$ cat src/rtl/emaxi_rresp_buffer.sv
// R-channel response stage for the eMesh AXI read bridge: counts beats of the committed
// burst, flags RLAST/RID/RRESP problems and buffers beats in a small FWFT FIFO.
module emaxi_rresp_buffer #(
  parameter int DW    = 64,
  parameter int IDW   = 12,
  parameter int DEPTH = 4
) (
  input  logic           clk,
  input  logic           rst,
  input  logic           burst_start,
  input  logic [7:0]     burst_len,
  input  logic [IDW-1:0] burst_id,
  input  logic           m_axi_rvalid,
  output logic           m_axi_rready,
  input  logic [DW-1:0]  m_axi_rdata,
  input  logic [IDW-1:0] m_axi_rid,
  input  logic           m_axi_rlast,
  input  logic [1:0]     m_axi_rresp,
  output logic           rsp_valid,
  input  logic           rsp_ready,
  output logic [DW-1:0]  rsp_data,
  output logic           rsp_last,
  output logic           rsp_err,
  output logic           busy,
  output logic [7:0]     beat_cnt,
  input  logic           err_clear,
  output logic           err_rlast,
  output logic           err_id,
  output logic           err_overlap
);

  localparam int AW = $clog2(DEPTH);

  typedef enum logic {IDLE, ACTIVE} state_t;

  state_t         state_q, state_d;
  logic [7:0]     len_q;
  logic [IDW-1:0] id_q;
  logic [7:0]     beat_cnt_q;

  logic [DW+1:0]  mem [DEPTH];
  logic [AW-1:0]  wr_ptr_q, rd_ptr_q;
  logic [AW:0]    count_q;

  logic full, empty, accept, pop, final_beat, start_ok;
  logic set_rlast, set_id, set_overlap;

  assign full       = (count_q == (AW+1)'(DEPTH));
  assign empty      = (count_q == '0);
  assign final_beat = (beat_cnt_q == len_q);
  assign start_ok   = burst_start && (state_q == IDLE);

  // rready depends only on registered state and occupancy
  assign m_axi_rready = (state_q == ACTIVE) && !full;
  assign accept       = m_axi_rvalid && m_axi_rready;
  assign pop          = !empty && rsp_ready;

  assign set_rlast   = accept && (m_axi_rlast != final_beat);
  assign set_id      = accept && (m_axi_rid != id_q);
  assign set_overlap = burst_start && (state_q == ACTIVE);

  always_comb begin
    state_d = state_q;
    case (state_q)
      IDLE:    if (burst_start) state_d = ACTIVE;
      ACTIVE:  if (accept && final_beat) state_d = IDLE;
      default: state_d = IDLE;
    endcase
  end

  always_ff @(posedge clk) begin
    if (rst) begin
      state_q    <= IDLE;
      len_q      <= '0;
      id_q       <= '0;
      beat_cnt_q <= '0;
    end else begin
      state_q <= state_d;
      if (start_ok) begin
        len_q      <= burst_len;
        id_q       <= burst_id;
        beat_cnt_q <= '0;
      end else if (accept && beat_cnt_q != 8'hff) begin
        // saturates so a 256-beat burst leaves 255 rather than wrapping to 0
        beat_cnt_q <= beat_cnt_q + 8'd1;
      end
    end
  end

  always_ff @(posedge clk) begin
    if (rst) begin
      wr_ptr_q <= '0;
      rd_ptr_q <= '0;
      count_q  <= '0;
    end else begin
      if (accept) wr_ptr_q <= wr_ptr_q + AW'(1);
      if (pop)    rd_ptr_q <= rd_ptr_q + AW'(1);
      if (accept && !pop)      count_q <= count_q + (AW+1)'(1);
      else if (pop && !accept) count_q <= count_q - (AW+1)'(1);
    end
  end

  always_ff @(posedge clk) begin
    if (accept) mem[wr_ptr_q] <= {final_beat, (m_axi_rresp != 2'b00), m_axi_rdata};
  end

  always_ff @(posedge clk) begin
    if (rst) begin
      err_rlast   <= 1'b0;
      err_id      <= 1'b0;
      err_overlap <= 1'b0;
    end else begin
      err_rlast   <= set_rlast   || (err_rlast   && !err_clear);
      err_id      <= set_id      || (err_id      && !err_clear);
      err_overlap <= set_overlap || (err_overlap && !err_clear);
    end
  end

  // head is masked when empty so stale memory never shows on the outputs
  assign rsp_valid = !empty;
  assign rsp_data  = empty ? '0   : mem[rd_ptr_q][DW-1:0];
  assign rsp_err   = empty ? 1'b0 : mem[rd_ptr_q][DW];
  assign rsp_last  = empty ? 1'b0 : mem[rd_ptr_q][DW+1];
  assign busy      = (state_q != IDLE) || !empty;
  assign beat_cnt  = beat_cnt_q;

endmodule

$ cat config.mk
export PLATFORM = asap7
export DESIGN_NAME = emaxi_rresp_buffer
export DESIGN_NICKNAME = d
export VERILOG_FILES = /design/src/rtl/emaxi_rresp_buffer.sv
export SDC_FILE = /design/constraint.sdc
export NUM_CORES = 1
export LEC_CHECK = 0
export BUFFER_PORTS_ARGS = -buffer_cell BUFx4_ASAP7_75t_R
export CAP_MARGIN = 0
export CELL_PAD_IN_SITES_DETAIL_PLACEMENT = 0
export CELL_PAD_IN_SITES_GLOBAL_PLACEMENT = 2
export CORE_MARGIN = 2
export CORE_UTILIZATION = 41
export CORNER = TC
export CTS_CLUSTER_SIZE = 30
export DETAILED_ROUTE_END_ITERATION = 10
export GPL_ROUTABILITY_DRIVEN = 0
export GPL_TIMING_DRIVEN = 0
export HOLD_SLACK_MARGIN = 15.0
export PLACE_DENSITY_LB_ADDON = 0.1
export SLEW_MARGIN = 20
export SYNTH_ARGS = -nofsm -noshare
export SYNTH_HDL_FRONTEND = slang
export SYNTH_SLANG_ARGS = --single-unit
$ cat constraint.sdc
# times in ps, capacitances in fF
create_clock -name clk -period 400 [get_ports clk]
set_input_delay 60 -clock clk [delete_from_list [all_inputs] [get_ports clk]]
set_output_delay 60 -clock clk [all_outputs]
set_load 1 [all_outputs]
==> results of run 1 <==
[state kept, by name, indices dropped and copies added (netlist names), 2 cells and up, named ones only]
signal and count:
len_q 8, beat_cnt 8, wr_ptr_q 2, rd_ptr_q 2, mem 264, count_q 3
id_q 12
[report_power, final]
group          switching, mW  total, mW  leakage [nW]  internal [mW]
registers             0.0886       1.24          68.4           1.15
clock network          0.329      0.698          11.0          0.369
logic                  0.242      0.564           184          0.322
total                  0.659       2.50           263           1.84
[metal layers]
layer	routed length [um]	part of all wire, %	GRT usage [%]	up-vias
M1	-	-	-	6724
M2	2700	42	24.3	9694
M3	3000	47	20.1	999
M4	557	8.7	2.70	130
M5	177	2.8	2.13	0
M6	0	0	0	0
M7	0	0	0	-
[critical path, stage by stage, from the launching register on]
cell and delay (ps):
DFFHQNx1 66, BUFx6f 34, BUFx4f 35, NAND2x1 12, OA211x2 36, OA21x2 27
BUFx4 27
[final cells by class]
type	instances	area [um^2]	area share [%]
timing repair buffer	273	25.3	9.78
clock inverter	1	0.321	0.124
multi-input combinational	1008	103	39.8
buffer	179	16.6	6.43
clock buffer	31	7.19	2.78
inverter	283	12.4	4.81
tap	170	4.96	1.92
sequential	305	88.9	34.4
[cell families (layout without fill, tap and decap cells)]
group | Yosys count | in the layout | share of synthesized area [%]
buffers and inverters | 462 | 767 | 12.6
flip-flops | 305 | 305 | 40.6
AND/OR/NAND/NOR | 474 | 474 | 20.9
AO/OA/AOI/OAI | 512 | 512 | 24.3
XOR/XNOR | 22 | 22 | 1.61
[synthesized netlist by cell type (2+ instances only)]
library cell | number | share of area (%)
AND4x1 | 196 | 9.1
AOI21x1 | 5 | 0.27
XOR2x2 | 9 | 0.66
OA211x2 | 156 | 8.3
INVx1 | 282 | 5.6
AND3x1 | 14 | 0.56
OA21x2 | 140 | 6.5
BUFx3 | 4 | 0.16
DFFHQNx1 | 305 | 41
NAND2x1 | 155 | 6.2
AO21x2 | 75 | 3.5
AND2x2 | 7 | 0.28
BUFx6f | 6 | 0.40
NOR2x1 | 8 | 0.32
OR3x1 | 11 | 0.44
BUFx12f | 6 | 0.72
BUFx2 | 152 | 5.1
OAI21x1 | 7 | 0.37
AO21x1 | 122 | 4.9
OR4x1 | 71 | 3.3
BUFx4f | 11 | 0.59
OR5x1 | 7 | 0.37
AO221x1 | 2 | 0.13
XNOR2x2 | 13 | 0.95
[cell usage in the layout, fill, tap and decap left out, types with 2 or more instances in the layout]
| cell | count |
|---|---|
| OR3x1 | 11 |
| BUFx8 | 3 |
| INVx2 | 2 |
| BUFx4 | 184 |
| NOR2x1 | 8 |
| BUFx6f | 17 |
| XOR2x2 | 9 |
| OA211x2 | 156 |
| OR4x1 | 71 |
| AND4x1 | 196 |
| BUFx16f | 16 |
| OR5x1 | 7 |
| BUFx10 | 4 |
| AOI21x1 | 5 |
| NAND2x1 | 155 |
| XNOR2x2 | 13 |
| AND3x1 | 13 |
| BUFx4f | 29 |
| AO221x1 | 2 |
| BUFx12f | 6 |
| BUFx3 | 6 |
| BUFx2 | 218 |
| AO21x2 | 75 |
| AND2x2 | 7 |
| OA21x2 | 140 |
| DFFHQNx1 | 305 |
| INVx1 | 280 |
| AO21x1 | 122 |
| OAI21x1 | 7 |
[worst max path at each step]
stage / from / depth (start not counted) / end / slack (ps)
global route: register / 6 / rsp_data[9] / -3
global placement: count_q[2]$_SDFFE_PP0P_ / 6 / rsp_data[62] / 41
detailed placement: count_q[2]$_SDFFE_PP0P_ / 6 / rsp_data[48] / 41
floorplan: count_q[0]$_SDFFE_PP0P_ / 6 / rsp_data[54] / 120
CTS: register / 6 / rsp_data[3] / 0.1
finish: register / 6 / rsp_data[2] / 9
[repair_timing]
action	CTS	global route
endpoints found under the hold margin	155	10
hold buffers	83	5
gates resized for setup	37	34
setup endpoints to repair	67	65
setup buffers	1	0
==> impl_metrics.yaml, run 1 <==
global_route:
  grt_pass1_wl_um: 9430
  grt_max_degree: 22
  grt_use_total_pct: 10.1
  grt_pass1_vias: 15800
  grt-ovfl-total: 0
setup_path:
  cp.arrival_ps: 331
  r2r_slack_ps: 92
  crit_path_end_kind: "primary output"
  timing.rr.start: "state_q$_SDFF_PP0_"
  reg2reg_depth: 7
  reg2reg_to: "beat_cnt[3]$_SDFFE_PP0P_"
  path_class: "reg -> out"
  cp_max_fo: 10
  cp_data_required_time_ps: 340
  startpoint_type: "register"
drt:
  totalWireLength_um: 6430
  route.vias.total: 17500
  drt_iter0_markers: 436
  dr.pass1.iters: 4
  drt-vias-per-instance: 7.80
  route.detailed.drc: 0
  ant_nets: 0
  wire_per_inst_um: 2.86
placed_design:
  place_area_um2: 243
  io_buffer_count: 184
  hpwlAfterDp_um: 4470
  place_inst: 2129
  pre_cts_slack_ps: 40.5
cells_and_area:
  area_delta_synth_final_pct: 18.0
  fillCellCount: 2917
  n_antenna_cell: 0
  stdcell_area_um2: 259
  nNetsFinal: 2174
  fin_cells: 2250
  fin_util_pct: 48.9
  drive_gt1_share_pct: 42.8
worst_hold_path:
  hold_depth: 3
  hold_path_end: "mem[0][62]$_DFFE_PP_"
  min_path_type: "in -> reg"
  min-delay-start: "m_axi_rdata[62]"
clock_tree:
  cts_tree: "built"
  root_buffer: "BUFx8"
  clk_pin_slew_ps: 16
  h-tree-depth: 1
  clock_latency_ps: 90
  clockBufferDepth: 3
  cts-buffers-inserted: 19
  clock_sinks: 305
die:
  coreArea_um2: 529
  die-area_um2: 736
  io_pins: 185
  start_util_pct: 41.4
  die_h_um: 27.1
  std_cell_rows: 85
  die_w_um: 27.1
synthesis:
  synth_cells: 1775
  syn-cell-area_um2: 219
  synthDistinctLibCells: 35
  ys_ff_latch: 305
  ys_warn_count: 1
  syn-num-nets: 1880
  synthArstFlopShare_pct: 0
  ys_seq_area_share_pct: 40.6
  synth_flop_cell: "DFFHQNx1"
  syn_area_per_cell_um2: 0.123
pwr:
  finalPower_mw: 2.50
  powerDensity_mw_per_mm2: 9690
  ir_drop_v: 0.00362
  power_leakage_nw: 263
timing:
  timing.hold.ws_ps: 20.0
  hold_viol_final: 0
  grt_setup_unrepaired: "yes"
  final.setup_skew_ps: 8.64
  fin_tns_setup_ps: 0
  min_period_ps: 391
  tightest_slew_ps: 101
  fin_crit_sh_pct: 97.6
  max_clock_freq_mhz: 2560
  timing.slew.headroom_pct: 68.5
  fin_ws_ps: 9.41
  finalSetupViolCount: 0
  report.final.slew_viol_count: 0
run_status:
  status: "finished, final reports clean"
job:
  drv_cap: 0
No activity file was read; power rests on OpenSTA's default activity.
==> run 2, diff against run 1 <==
--- a/config.mk
+++ b/config.mk
@@ -7,17 +7,17 @@
 export LEC_CHECK = 0
 export BUFFER_PORTS_ARGS = -buffer_cell BUFx4_ASAP7_75t_R
 export CAP_MARGIN = 0
-export CELL_PAD_IN_SITES_DETAIL_PLACEMENT = 0
-export CELL_PAD_IN_SITES_GLOBAL_PLACEMENT = 2
+export CELL_PAD_IN_SITES_DETAIL_PLACEMENT = 1
+export CELL_PAD_IN_SITES_GLOBAL_PLACEMENT = 1
 export CORE_MARGIN = 2
-export CORE_UTILIZATION = 41
+export CORE_UTILIZATION = 45
 export CORNER = TC
 export CTS_CLUSTER_SIZE = 30
 export DETAILED_ROUTE_END_ITERATION = 10
 export GPL_ROUTABILITY_DRIVEN = 0
 export GPL_TIMING_DRIVEN = 0
 export HOLD_SLACK_MARGIN = 15.0
-export PLACE_DENSITY_LB_ADDON = 0.1
+export PLACE_DENSITY = 0.83
 export SLEW_MARGIN = 20
 export SYNTH_ARGS = -nofsm -noshare
 export SYNTH_HDL_FRONTEND = slang
==> run 2 against run 1 <==
Compared with the run above: clock skew increased by 0.11 ps; register-to-register slack better by 4 ps; clock power grew 4.7%; cell count down 0.31%; total power increased by 1.6%; combinational power rose by 1%; global-route usage increased by 0.83 points; critical path depth unchanged; fmax fell by 0.35%; sequential power about the same; cell area barely moved; worst setup slack got worse by 1.4 ps; critical endpoint is now rsp_data[52].
==> impl_metrics.yaml, run 2 (synthesis results as in run 1) <==
timing:
  fin_tns_setup_ps: 0
  grt_setup_unrepaired: "yes"
  final.setup_skew_ps: 8.75
  timing.slew.headroom_pct: 68.8
  hold_viol_final: 0
  report.final.slew_viol_count: 0
  finalSetupViolCount: 0
  min_period_ps: 392
  tightest_slew_ps: 99.9
  fin_ws_ps: 8.02
  fin_crit_sh_pct: 98.0
  max_clock_freq_mhz: 2550
setup_path:
  path_class: "reg -> out"
  slowest_delay_ps: 59
  timing.rr.start: "state_q$_SDFF_PP0_"
  cp_slowest_cell: "DFFHQNx1"
  crit_path_end_kind: "primary output"
  crit_top_cell: "BUFx3"
  cp_max_fo: 10
  cp.arrival_ps: 332
  startpoint_type: "register"
  cp_data_required_time_ps: 340
  crit_chain: "BUFx3 > BUFx3 > NAND2x1 > OA211x2 > OA21x2 > BUFx4"
pwr:
  ir_drop_v: 0.00645
  power_leakage_nw: 264
  p_int_mw: 1.88
  p_sw_share_pct: 26.1
  comb_power_share_pct: 22.4
  power_frac_seq_pct: 48.9
  powerDensity_mw_per_mm2: 9840
  finalPower_mw: 2.55
  clkPwrFrac_pct: 28.7
  switchingPower_mw: 0.665
drt:
  m2_length_um: 2370
  drt-vias-per-instance: 7.85
  wire_per_inst_um: 2.86
  drt_iter0_markers: 398
  ant_nets: 0
  totalWireLength_um: 6410
  dr.pass1.iters: 4
  route.detailed.drc: 0
  wl_m4_um: 663
  route.m3.wl_um: 3200
  route.vias.total: 17600
clock_tree:
  root_buffer: "BUFx8"
  clockBufferDepth: 3
  cts_tree: "built"
  h-tree-depth: 1
  clock_sinks: 305
  clock_latency_ps: 89
  clk_pin_slew_ps: 18
  cts-buffers-inserted: 18
cells_and_area:
  drive_gt1_share_pct: 42.9
  top_regs: "mem: 264 flops, id_q: 12 flops"
  area_delta_synth_final_pct: 18.0
  nNetsFinal: 2175
  largest_register: "mem"
  layout_commonest_cell: "DFFHQNx1"
  n_antenna_cell: 0
  fin_util_pct: 53.8
  most-common-layout-cells: "DFFHQNx1 (305), INVx1 (280), BUFx2 (209)"
  fin_cells: 2243
  largest_reg_flops: 264
global_route:
  grt_pass1_wl_um: 9560
  busiest_layer: "M2"
  grt_use_total_pct: 11.0
  grt-ovfl-total: 0
  m4_usage_pct: 3.60
  grt_max_degree: 24
  grt_pass1_vias: 16900
  grtUsagem3_pct: 23.7
  grtUsagem2_pct: 23.9
job:
  drv_cap: 0
placed_design:
  io_buffer_count: 184
  hpwlAfterDp_um: 4550
  pre_cts_slack_ps: 45.6
  place_inst: 2121
worst_hold_path:
  min_path_type: "in -> reg"
  min-delay-start: "m_axi_rdata[63]"
die:
  start_util_pct: 45.6
  die_w_um: 26.1
  std_cell_rows: 81
  die_h_um: 26.1
  die-area_um2: 680
  io_pins: 185
  coreArea_um2: 481
run_status:
  status: "finished, final reports clean"
==> run 2: cell count changes in the layout (fill, tap and decap cells not counted), sizes merged <==
cell | previous run | this run
CKINVDC | 1 | 0
INV | 283 | 285
==> run 2: per-stage QoR <==
step	area (um^2)	hold WS (ps)
after CTS	257	15.0
after global routing	259	15.5
final	259	18.6
after floorplan	219	50.2
after detailed placement	243	52.4
after global placement	243	51.5
==> run 2: cell type report <==
class / count / area, um^2
inverters: 283 / 12.4
repair buffers: 275 / 25.6
flip-flops and latches: 305 / 88.9
clock buffers: 29 / 7.65
multi-input cells: 1008 / 103
fillers: 3372 / 222
well taps: 162 / 4.72
plain buffers: 179 / 16.4
clock inverters: 2 / 0.146
==> run 2: path summary, 6_finish.rpt <==
| kind | end | slack, ps | cells after the start |
|---|---|---|---|
| setup / recovery | rsp_data[52] | 8 | 6 |
| hold / removal | mem[1][63]$_DFFE_PP_ | 19 | 3 |
| setup reg to reg | mem[3][27]$_DFFE_PP_ | 95 | 6 |
| hold reg to reg | mem[3][65]$_DFFE_PP_ | 52 | 1 |
==> run 2: power groups by stage <==
stage | clock network (mW) | registers, mW | logic [mW]
after floorplan | 0 | 1.27 | 0.428
after global placement | 0 | 1.27 | 0.535
after detailed placement | 0 | 1.28 | 0.544
after CTS | 0.732 | 1.25 | 0.564
after global routing | 0.756 | 1.25 | 0.599
final | 0.731 | 1.24 | 0.571
==> run 2: layer usage <==
layer	up-vias	part of all wire [%]
M7	-	0
M6	0	0.047
M5	3	2.8
M4	152	10
M3	1001	50
M2	9736	37
M1	6726	-
==> run 2: critical path: cells and delay by family (launching register included) <==
kind                   cells  cell delay [ps]
buffers and inverters      3              104
DFF                        1               59
and+or+nand+nor            1               13
AOI/OAI and AO/OA          2               62
==> run 2: timing repair <==
action,in CTS,in global routing
setup endpoints to repair,67,66
gates resized for setup,34,30
setup buffers,5,0
cloned,0,1
endpoints found under the hold margin,110,22
hold buffers,69,16
==> run 3, diff against run 2 <==
--- a/config.mk
+++ b/config.mk
@@ -5,6 +5,7 @@
 export SDC_FILE = /design/constraint.sdc
 export NUM_CORES = 1
 export LEC_CHECK = 0
+export ABC_AREA = 1
 export BUFFER_PORTS_ARGS = -buffer_cell BUFx4_ASAP7_75t_R
 export CAP_MARGIN = 0
 export CELL_PAD_IN_SITES_DETAIL_PLACEMENT = 1
@@ -17,8 +18,7 @@
 export GPL_ROUTABILITY_DRIVEN = 0
 export GPL_TIMING_DRIVEN = 0
 export HOLD_SLACK_MARGIN = 15.0
-export PLACE_DENSITY = 0.83
-export SLEW_MARGIN = 20
+export PLACE_DENSITY_LB_ADDON = 0.1
 export SYNTH_ARGS = -nofsm -noshare
 export SYNTH_HDL_FRONTEND = slang
 export SYNTH_SLANG_ARGS = --single-unit
==> run 3 against run 2 <==
Compared with the run above: die area decreased by 9.0%; critical path depth up 1; total power up 56%; first-iteration DRC count down 29%; global-route usage decreased by 1.0 points; routed wire length shrank 18%; register-to-register slack got worse by 37 ps; critical path type unchanged.
==> impl_metrics.yaml, run 3 <==
die:
  coreArea_um2: 427
  start_util_pct: 45.9
  die_h_um: 24.9
  std_cell_rows: 76
  die-area_um2: 618
  io_pins: 185
  die_w_um: 24.9
placed_design:
  hpwlAfterDp_um: 3530
  io_buffer_count: 183
  place_area_um2: 219
  place_inst: 1815
synthesis:
  synth_flop_cell: "DFFHQNx1"
  ys_seq_area_share_pct: 45.4
  synth_cells: 1480
  synthArstFlopShare_pct: 0
  synthDistinctLibCells: 28
  synthTopCellsByCount: "AO21x1 (534), DFFHQNx1 (305), NOR2x1 (287)"
  synth_top_area_share_pct: 45.4
  synth_most_common_cell: "AO21x1"
  syn_area_per_cell_um2: 0.132
  synth_largest_area_cell: "DFFHQNx1"
  ys_ff_latch: 305
  synth_area_leaders: "DFFHQNx1 (45%), AO21x1 (24%), NOR2x1 (13%)"
  syn-cell-area_um2: 196
  syn-num-nets: 1585
  ys_warn_count: 1
cells_and_area:
  n_antenna_cell: 0
  drive_gt1_share_pct: 32.8
  layout_commonest_cell: "AO21x1"
  fin_util_pct: 57.5
  fin_cells: 2074
  area_delta_synth_final_pct: 25.1
  largest_register: "mem"
  largest_reg_flops: 264
  most-common-layout-cells: "AO21x1 (534), DFFHQNx1 (305), NOR2x1 (286)"
  stdcell_area_um2: 245
  top_regs: "mem: 264 flops, id_q: 12 flops"
  nNetsFinal: 2003
timing:
  max_clock_freq_mhz: 2550
  hold_viol_final: 0
  grt_setup_unrepaired: "yes"
  finalSetupViolCount: 0
  final.setup_skew_ps: 7.66
  fin_crit_sh_pct: 98.0
  report.final.slew_viol_count: 0
  min_period_ps: 392
  tightest_slew_ps: 100
  timing.hold.ws_ps: 25.1
  timing.slew.headroom_pct: 68.7
setup_path:
  crit_chain: "INVx2 > BUFx12f > BUFx6f > AO21x1 > AO21x1 > AOI21x1 > BUFx4"
  cp_slowest_cell: "DFFHQNx1"
  crit_family: "buffers and inverters"
  slowest_delay_ps: 68
  reg2reg_to: "mem[1][57]$_DFFE_PP_"
  cp.arrival_ps: 332
  r2r_slack_ps: 59
  cp_max_fo: 8
  path_class: "reg -> out"
  crit_top_cell: "AO21x1"
  critPathBufInv: 4
  cp_data_required_time_ps: 340
  crit_path_end_kind: "primary output"
  timing.rr.start: "count_q[1]$_SDFFE_PP0P_"
  reg2reg_depth: 9
  startpoint_type: "register"
drt:
  wire_per_inst_um: 2.52
  dr.pass1.iters: 4
  totalWireLength_um: 5220
  route.vias.total: 14900
  ant_nets: 0
  wl_m4_um: 489
  drt_iter0_markers: 284
  route.m3.wl_um: 2470
  drt-vias-per-instance: 7.16
  route.detailed.drc: 0
  m2_length_um: 2090
pwr:
  p_sw_share_pct: 31.9
  switchingPower_mw: 1.27
  powerDensity_mw_per_mm2: 16200
  clkPwrFrac_pct: 18.3
  ir_drop_v: 0.00523
  finalPower_mw: 3.98
  power_frac_seq_pct: 39.2
  power_leakage_nw: 226
  comb_power_share_pct: 42.5
  p_int_mw: 2.71
clock_tree:
  h-tree-depth: 2
  clock_latency_ps: 99
  clockBufferDepth: 3
  cts-buffers-inserted: 39
  cts_tree: "built"
  clk_pin_slew_ps: 15
  clock_sinks: 305
  root_buffer: "BUFx4"
job:
  drv_cap: 0
worst_hold_path:
  min_path_type: "in -> reg"
  hold_depth: 5
  min-delay-start: "m_axi_rlast"
  hold_path_end: "err_rlast$_SDFF_PP0_"
global_route:
  grt_max_degree: 11
  grt_pass1_wl_um: 7940
  grt-ovfl-total: 0
  grt_pass1_vias: 14500
  grt_use_total_pct: 9.98
run_status:
  status: "finished, final reports clean"
-- run 3: tightest hold or removal path, delay by kind of cell --
kind | cells | cell delay (ps)
buf+inv | 2 | 40
compound gates | 2 | 22
simple gates | 1 | 15
-- run 3: cell type report --
cell class | count | area, um^2
well taps | 152 | 4.43
inverters | 31 | 1.47
repair buffers | 377 | 33.7
plain buffers | 115 | 11.7
clock buffers | 65 | 9.08
multi-input cells | 1029 | 95.8
fillers | 3061 | 182
flip-flops and latches | 305 | 88.9
-- run 3: logic make-up after synthesis --
family          synth area share (%)
compound gates                  30.7
xor+xnor                        2.13
buf+inv                         5.72
flops                           45.4
simple gates                    16.0
-- run 3: layer usage --
metal / global-route usage [%] / part of all wire, %
M2: 22.4 / 40
M5: 2.27 / 3.4
M3: 19.9 / 47
M7: 0 / 0
M4: 3.99 / 9.4
M6: 0 / 0
-- run 3: repair_timing --
action / in CTS / in global routing
endpoints found under the setup margin: 68 / 63
hold endpoints to repair: 289 / 0
setup buffers: 7 / 5
gates resized for setup: 46 / 60
pin swaps: 1 / 15
hold buffers: 180 / 0
cloned: 1 / 2
-- run 3: worst max path at each step --
stage                                       start                   end  slack [ps]  depth (start not counted)
after CTS                                register          rsp_data[39]           1                          7
after detailed placement                 register          rsp_data[39]          40                          8
final                                    register          rsp_data[53]           8                          7
after global placement                   register          rsp_data[39]          39                          8
after global routing                     register          rsp_data[53]         -10                          7
after floorplan           count_q[0]$_SDFFE_PP0P_  mem[3][57]$_DFFE_PP_         116                          7
-- run 3: stage by stage --
stage               TNS, ps  setup WS, ps
floorplan                 0           116
global placement          0          38.6
detailed placement        0          39.6
CTS                       0         0.958
global route           -187         -9.55
finish                    0          8.02
-- run 3: power groups by stage --
| stage | combinational, mW | clock (mW) | sequential, mW |
|---|---|---|---|
| final | 1.69 | 0.730 | 1.56 |
| after CTS | 1.66 | 0.737 | 1.56 |
| after floorplan | 1.14 | 0 | 1.57 |
| after global routing | 1.78 | 0.769 | 1.57 |
| after detailed placement | 1.57 | 0 | 1.59 |
| after global placement | 1.56 | 0 | 1.58 |
